### config.mk
export PLATFORM = ihp-sg13g2
export DESIGN_NAME = estacao_reserva_add
export DESIGN_NICKNAME = d
export VERILOG_FILES = /design/src/rtl/estacao_reserva_add_pkg.sv /design/src/rtl/estacao_reserva_add_ula_soma_sub.sv /design/src/rtl/estacao_reserva_add.sv
export SDC_FILE = /design/constraint.sdc
export NUM_CORES = 1
export LEC_CHECK = 0
export BUFFER_PORTS_ARGS = -buffer_cell sg13g2_buf_2
export CELL_PAD_IN_SITES_DETAIL_PLACEMENT = 0
export CELL_PAD_IN_SITES_GLOBAL_PLACEMENT = 2
export CORE_MARGIN = 24
export CORE_UTILIZATION = 36
export CTS_CLUSTER_SIZE = 5
export DETAILED_ROUTE_END_ITERATION = 8
export PLACE_DENSITY = 0.81
export SYNTH_ARGS = -nofsm -noshare
export SYNTH_HDL_FRONTEND = slang
export SYNTH_SLANG_ARGS = --single-unit
### constraint.sdc
create_clock -name Clock -period 2.8 [get_ports Clock]
set_clock_uncertainty 0.05 [all_clocks]
set_input_delay 0.28 -clock Clock [delete_from_list [all_inputs] [get_ports Clock]]
set_output_delay 0.28 -clock Clock [all_outputs]
set_load 0.01 [all_outputs]
### src/rtl/estacao_reserva_add_pkg.sv
// Shared definitions for the ADD/SUB reservation station:
// station tags, opcodes, empty-slot sentinels and FSM states.
package estacao_reserva_add_pkg;

    localparam logic [2:0] FREE_REGISTER     = 3'd0;
    localparam logic [2:0] RES_STATION_ADD1  = 3'd1;
    localparam logic [2:0] RES_STATION_ADD2  = 3'd2;
    localparam logic [2:0] RES_STATION_LOAD1 = 3'd3;
    localparam logic [2:0] RES_STATION_LOAD2 = 3'd4;

    localparam logic [2:0] ADD = 3'd2;
    localparam logic [2:0] SUB = 3'd3;
    localparam logic [2:0] LD  = 3'd4;
    localparam logic [2:0] ST  = 3'd5;

    localparam logic [15:0] Vj_Vk_sem_valor = 16'hFFF0;
    localparam logic [2:0]  Qj_Qk_sem_valor = 3'b000;

    typedef enum logic [1:0] {
        S_IDLE  = 2'd0,
        S_WAIT  = 2'd1,
        S_EXEC  = 2'd2,
        S_WRITE = 2'd3
    } estado_t;

    function automatic logic is_add_sub(input logic [2:0] op);
        return (op == ADD) || (op == SUB);
    endfunction

endpackage

### src/rtl/estacao_reserva_add_ula_soma_sub.sv
// Combinational 16-bit adder/subtractor; SUB gives a-b, anything else a+b.
// Ports: opcode (3), a/b operands (16), y result (16, modulo 2^16).
module ula_soma_sub
    import estacao_reserva_add_pkg::*;
(
    input  logic [2:0]  opcode,
    input  logic [15:0] a,
    input  logic [15:0] b,
    output logic [15:0] y
);

    always_comb begin
        y = (opcode == SUB) ? (a - b) : (a + b);
    end

endmodule

### src/rtl/estacao_reserva_add.sv
// ADD/SUB reservation station: captures operands/tags from dispatch,
// snoops the CDB, executes with fixed latency and requests the CDB.
// Ports: Clock/Reset, dispatch load (Enable_VQ, Opcode, Vj/Vk, Qj/Qk,
// R_target), CDB snoop (CDB_valid/tag/data), CDB_grant; outputs Busy,
// CDB_req, Res_tag, Res_data, Res_target.
module estacao_reserva_add
    import estacao_reserva_add_pkg::*;
#(
    parameter logic [2:0]  MY_TAG      = 3'd1,
    parameter int unsigned EXEC_CYCLES = 2
) (
    input  logic        Clock,
    input  logic        Reset,
    input  logic        Enable_VQ,
    input  logic [2:0]  Opcode,
    input  logic [15:0] Vj,
    input  logic [15:0] Vk,
    input  logic [2:0]  Qj,
    input  logic [2:0]  Qk,
    input  logic [3:0]  R_target,
    input  logic        CDB_valid,
    input  logic [2:0]  CDB_tag,
    input  logic [15:0] CDB_data,
    input  logic        CDB_grant,
    output logic        Busy,
    output logic        CDB_req,
    output logic [2:0]  Res_tag,
    output logic [15:0] Res_data,
    output logic [3:0]  Res_target
);

    localparam logic [3:0] CNT_INI = 4'(EXEC_CYCLES - 1);

    estado_t     state_q, state_d;
    logic [2:0]  op_q, op_d;
    logic [15:0] vj_q, vj_d;
    logic [15:0] vk_q, vk_d;
    logic [2:0]  qj_q, qj_d;
    logic [2:0]  qk_q, qk_d;
    logic [3:0]  rt_q, rt_d;
    logic [3:0]  cnt_q, cnt_d;
    logic [15:0] res_q, res_d;
    logic [15:0] alu_y;

    // A zero tag means "value present", so it can never match the CDB.
    function automatic logic cdb_hit(input logic [2:0] q);
        return CDB_valid && (q != Qj_Qk_sem_valor) && (CDB_tag == q);
    endfunction

    ula_soma_sub u_ula (
        .opcode (op_q),
        .a      (vj_q),
        .b      (vk_q),
        .y      (alu_y)
    );

    always_ff @(posedge Clock) begin
        if (Reset) begin
            state_q <= S_IDLE;
            op_q    <= 3'd0;
            vj_q    <= Vj_Vk_sem_valor;
            vk_q    <= Vj_Vk_sem_valor;
            qj_q    <= Qj_Qk_sem_valor;
            qk_q    <= Qj_Qk_sem_valor;
            rt_q    <= 4'd0;
            cnt_q   <= 4'd0;
            res_q   <= Vj_Vk_sem_valor;
        end else begin
            state_q <= state_d;
            op_q    <= op_d;
            vj_q    <= vj_d;
            vk_q    <= vk_d;
            qj_q    <= qj_d;
            qk_q    <= qk_d;
            rt_q    <= rt_d;
            cnt_q   <= cnt_d;
            res_q   <= res_d;
        end
    end

    always_comb begin
        state_d = state_q;
        op_d    = op_q;
        vj_d    = vj_q;
        vk_d    = vk_q;
        qj_d    = qj_q;
        qk_d    = qk_q;
        rt_d    = rt_q;
        cnt_d   = cnt_q;
        res_d   = res_q;
        unique case (state_q)
            S_IDLE: begin
                if (Enable_VQ && is_add_sub(Opcode)) begin
                    op_d = Opcode;
                    vj_d = Vj;
                    vk_d = Vk;
                    qj_d = Qj;
                    qk_d = Qk;
                    rt_d = R_target;
                    // Same-cycle CDB bypass on the incoming tags.
                    if (cdb_hit(Qj)) begin
                        vj_d = CDB_data;
                        qj_d = Qj_Qk_sem_valor;
                    end
                    if (cdb_hit(Qk)) begin
                        vk_d = CDB_data;
                        qk_d = Qj_Qk_sem_valor;
                    end
                    if (qj_d == Qj_Qk_sem_valor &&
                        qk_d == Qj_Qk_sem_valor) begin
                        state_d = S_EXEC;
                        cnt_d   = CNT_INI;
                    end else begin
                        state_d = S_WAIT;
                    end
                end
            end
            S_WAIT: begin
                if (cdb_hit(qj_q)) begin
                    vj_d = CDB_data;
                    qj_d = Qj_Qk_sem_valor;
                end
                if (cdb_hit(qk_q)) begin
                    vk_d = CDB_data;
                    qk_d = Qj_Qk_sem_valor;
                end
                if (qj_d == Qj_Qk_sem_valor &&
                    qk_d == Qj_Qk_sem_valor) begin
                    state_d = S_EXEC;
                    cnt_d   = CNT_INI;
                end
            end
            S_EXEC: begin
                if (cnt_q == 4'd0) begin
                    res_d   = alu_y;
                    state_d = S_WRITE;
                end else begin
                    cnt_d = cnt_q - 4'd1;
                end
            end
            S_WRITE: begin
                if (CDB_grant) begin
                    state_d = S_IDLE;
                end
            end
            default: state_d = S_IDLE;
        endcase
    end

    always_comb begin
        Busy       = (state_q != S_IDLE);
        CDB_req    = (state_q == S_WRITE);
        Res_tag    = CDB_req ? MY_TAG : FREE_REGISTER;
        Res_data   = res_q;
        Res_target = rt_q;
    end

endmodule

# Yosys cells after proc, flatten, opt, wreduce, memory -nomap -nowiden
# Index checks and enable logic that the tools add are counted.
[classes]
add_sub_neg = 3
n_eq_ne = 18
n_mux = 35
n_reduce_logical = 32
[ops]
columns = ["op", "n"]
rows = [
  ["two-way mux 16 bit", 7],
  ["case mux 16 bit (2 select lines)", 2],
  ["two-way mux 3 bit", 12],
  ["adder 16 bit", 1],
  ["two-way mux 4 bit", 4],
  ["!= test 2 bit (second input constant)", 8],
  ["subtractor 16 bit", 1],
  ["nonzero test 3 bit", 5],
  ["== test 3 bit", 4],
  ["logical NOT 3 bit", 4],
  ["case mux 3 bit (2 select lines)", 2],
  ["case mux 4 bit (3 select lines)", 1],
  ["logical AND 1 bit", 11],
  ["two-way mux 2 bit", 5],
  ["== test 3 x 2 -> 1 bit (second input constant)", 3],
  ["case mux 2 bit (4 select lines)", 1],
  ["AND reduction 2 bit", 3],
  ["AND reduction 3 bit", 2],
  ["AND reduction 5 bit", 1],
  ["== test 2 bit (second input constant)", 2],
  ["logical NOT 4 bit", 1],
  ["AND reduction 4 bit", 1],
  ["nonzero test 2 bit", 2],
  ["subtractor 4 x 1 -> 4 bit (second input constant)", 1],
  ["other kinds (4)", 4],
]
[word_totals]
ff_bits = 67
inputBits = 69
out_inout_bits = 25
word_cells = 97

# Depth between registers and ports, before layout
[logic_depth]
depth_word = 11
mapped_depth = 14
mapped_depth_nobuf = 11

# Cells and area by module
# A second synthesis with hierarchy kept.
[hier_totals]
hier_cells = 632
area_unflattened_um2 = 9030.8
[modules_own_cells]
columns = ["mod", "instances", "cells_per_inst", "area_per_inst_um2", "seq_area_each_um2"]
rows = [
  ["estacao_reserva_add", 1, 411, 6655.8, 3282.2],
  ["ula_soma_sub", 1, 221, 2375.0, 0.0],
]

# Worst setup path after synthesis
# No wires, ideal clock.
[synth_path]
kind = "register -> register"
start = "reg vk_q[0]"
end = "reg res_q[15], in the netlist Res_data[15]"
setup_time_ns = 0.139
arrival_time_ns = 1.867
required_ns = 2.611
setup_slack_ns = 0.744
stages_incl_launch_ff = 14
path_buffers = 2
period_less_slack_ns = 2.056
cell_sequence = "dfrbpq_1 > buf_16 > nor4_2 > buf_8 > a221oi_1 > a221oi_1 > nand4_1 > and4_1 > and4_2 > o21ai_1 > nand2_1 > a221oi_1 > mux2_1 > a221oi_1"
[synth_via]
elab_chain_len = 2
word_cells_on_any_way = 3
classes_between = "add/sub: 2; mux: 1"
[synth_lines]
columns = ["item", "line", "rtl"]
rows = [
  ["from (decl)", "estacao_reserva_add.sv:37", "logic [15:0] vk_q, vk_d;"],
  ["from (signal assigned)", "estacao_reserva_add.sv:62", "vk_q <= Vj_Vk_sem_valor;"],
  ["from (signal assigned)", "estacao_reserva_add.sv:72", "vk_q <= vk_d;"],
  ["adder 16 bit or subtractor 16 bit (tied branches)", "estacao_reserva_add_ula_soma_sub.sv:13", "y = (opcode == SUB) ? (a - b) : (a + b);"],
  ["two-way mux 16 bit *", "estacao_reserva_add_ula_soma_sub.sv:13", ""],
  ["to (signal assigned)", "estacao_reserva_add.sv:67", "res_q <= Vj_Vk_sem_valor;"],
  ["to (signal assigned)", "estacao_reserva_add.sv:77", "res_q <= res_d;"],
  ["to (decl)", "estacao_reserva_add.sv:42", "logic [15:0] res_q, res_d;"],
]
# Every way passes the cells marked *; elsewhere a longest branch is shown, timed or not.
# A chain may end at the register's enable or synchronous reset.

# Worst setup path in the final report
[layout_path]
start = "reg vk_q[2]"
end = "reg res_q[15], in the netlist Res_data[15]"
# The elaborated chain is that of the path after synthesis.

==> flow_summary.yaml <==
synthesis:
  synth-seq-area-share: 0.346
  ys_ff_latch: 67
  yosys_warnings: 1
  syn_avg_cell_area_sq_um: 13.5
  synth_xor_area_frac: 0.0688
  synthTopCellsByArea: "dfrbpq_1, nor2_1, o21ai_1, xnor2_1, a21oi_1"
  syn-cell-area_sq_um: 9490
  synth_compound_area_frac: 0.168
  synthSimpleGateAreaFrac: 0.301
  ys_types: 35
  synth.top_cell.area_share: 0.346
  synthMuxAreaShare: 0.0459
  synth_comb_area_leader: "simple AND/OR/NAND/NOR gates"
  yosys.area.top_type: "dfrbpq_1"
  ys.flop_type: "dfrbpq_1"
  synthCells: 702
  synth_most_common_cell: "nor2_1"
  synth_common_cells: "nor2_1, dfrbpq_1, o21ai_1"
timing:
  slew_viol_final: 0
  tns_ns: 0
  period_share: 0.878
  slew_headroom: 0.863
  fin_crit_ns: 2.46
  drv_fanout: 1
  fmax_ghz: 0.407
  worst_pin_slew_ns: 0.343
  hold_viol: 0
  rsz0062_at_grt: "no"
  timing.hold.ws_ns: 0.102
  setup_viol_count_final: 0
global_routing:
  overflow: 0
  grt_use_total: 0.0665
  grt_pass1_wl_mm: 34.1
  busiest_layer: "Metal2"
  use_metal4: 0
  antenna_found_initial: 0
  gr-usage-metal2: 0.168
  first_global_vias: 5248
  grt_max_degree: 17
  use_metal3: 0.105
pwr:
  power.density_nw_per_um2: 257
  power.leakage_nw: 945
  peakVddDrop_v: 0.00912
clocking:
  cts_tree: "done"
  cts-resized-gates: 0
  clk_latency_ns: 0.30
  cts_buffer_depth: 2
  cts_hold_buf: 0
  clockRootBuffer: "buf_8"
  cts_made_buffers: 17
  path_clk_slew_ns: 0.03
  htree_levels: 4
  postCtsSetupBuffers: 0
  clock_sinks: 67
critical_path:
  path_class: "reg -> reg"
  setup.worst_path.end_class: "register"
  r2r_cells: 12
  required_ns: 2.91
  crit_path_start: "vk_q[2]"
  crit_fanout: 7
  r2r-start: "vk_q[2]"
  cp-start-kind: "register"
  critical_path_arrival_ns: 2.57
floorplanning:
  die_area_sq_um: 44200
  ios: 94
  core_sq_um: 25800
  taps: 0
  row_count: 42
  start_util: 0.368
  die-width_microns: 210
  die_h_microns: 210
hold_path:
  hp-class: "in -> reg"
  min_delay_path_depth: 2
  min-delay-start: "Reset"
outcome:
  violations: "fanout limit"
  outcome: "complete, but fails checks"
placed_design:
  port_buffers: 91
  dp_hpwl_mm: 18.0
  dpl-instance-area_sq_um: 10700
  gp_congestion: 0.531
detailed_routing:
  vias_per_cell: 5.88
  firstDrtPassIters: 5
  wl_metal3_mm: 9.53
  drtIter0Drc: 279
  metal2_length_mm: 12.0
  postRouteAntennaNets: 0
  drc: 0
  metal4_length_microns: 416
  vias: 5189
  drt_wl_total_mm: 21.9
  drt-wirelength-per-cell_microns: 24.8
layout:
  area_delta_synth_final_pct: 21.0
  fin_area_sq_um: 11500
  diodes: 0
  drive_gt1_frac: 0.134
  nNetsFinal: 940
job:
  max_cap_violations: 0
-- power breakdown --
part | internal (W) | switching, W
Combinational | 0.000174 | 0.000219
Sequential | 0.00129 | 0.0000257
Clock | 0.000868 | 0.000372
-- layout make-up --
type / count / area [sq um]
Multi-Input combinational cell: 549 / 5540
Tie cell: 69 / 501
Fill cell: 1618 / 14300
Sequential cell: 67 / 3280
Clock inverter: 13 / 70.8
Inverter: 27 / 149
Clock buffer: 17 / 749
Timing Repair Buffer: 140 / 1190
-- path summary, 6_finish.rpt --
| path | end | slack [ns] |
|---|---|---|
| worst max-delay path | Res_data[15] | 0.34 |
| worst min-delay path | cnt_q[2] | 0.10 |
| worst max register to register | Res_data[15] | 0.34 |
| worst min register to register | Res_target[0] | 0.25 |
-- flip-flops by register name, indices dropped and copies added, names as in the netlist --
| name | flops |
|---|---|
| qj_q | 3 |
| state_q | 2 |
| op_q | 3 |
| vk_q | 16 |
| Res_target | 4 |
| vj_q | 16 |
| Res_data | 16 |
| cnt_q | 4 |
| qk_q | 3 |
-- logic make-up after synthesis --
family          Yosys count
buf+inv                  84
xor+xnor                 45
flops                    67
mux                      24
compound gates          159
simple gates            321
other cells               2
-- layer usage --
metal,vias to the layer above,share of wire
Metal3,110,0.43
Metal1,2732,-
Metal4,0,0.019
Metal5,-,0
Metal2,2347,0.55
-- stage by stage --
stage,power [W],instances,setup slack (ns),util
global route,0.00307,882,0.0900,0.446
finish,0.00295,882,0.342,0.446
global placement,0.00171,852,0.485,0.414
CTS,0.00298,882,0.362,0.446
floorplan,0.00159,769,0.744,-
detailed placement,0.00172,852,0.381,0.414
-- critical path, cell delays in order, from the launching register on --
cell and delay [ns]:
dfrbpq_1 0.24, nor4_2 0.30, buf_1 0.21, o21ai_1 0.11
a221oi_1 0.20, nand4_1 0.15, a21o_1 0.16, and4_2 0.12
o21ai_1 0.15, nand2_1 0.12, a221oi_1 0.22, mux2_1 0.20
a221oi_1 0.08
-- cells in the final DEF, fill, tap and decap left out, drive strengths merged --
master | synthesis | routed
a21o | 13 | 13
a21oi | 49 | 49
a221oi | 15 | 15
a22oi | 15 | 15
and2 | 15 | 15
and3 | 3 | 3
and4 | 7 | 7
buf | 57 | 157
dfrbpq | 67 | 67
inv | 27 | 40
mux2 | 24 | 24
nand2 | 51 | 51
nand2b | 25 | 25
nand3 | 15 | 15
nand3b | 9 | 9
nand4 | 9 | 9
nor2 | 91 | 91
nor2b | 10 | 10
nor3 | 28 | 28
nor4 | 8 | 8
o21ai | 67 | 67
or2 | 39 | 39
or3 | 7 | 7
or4 | 4 | 4
tiehi | 1 | 67
tielo | 1 | 2
xnor2 | 38 | 38
xor2 | 7 | 7
(Power assumes the default switching activity.)
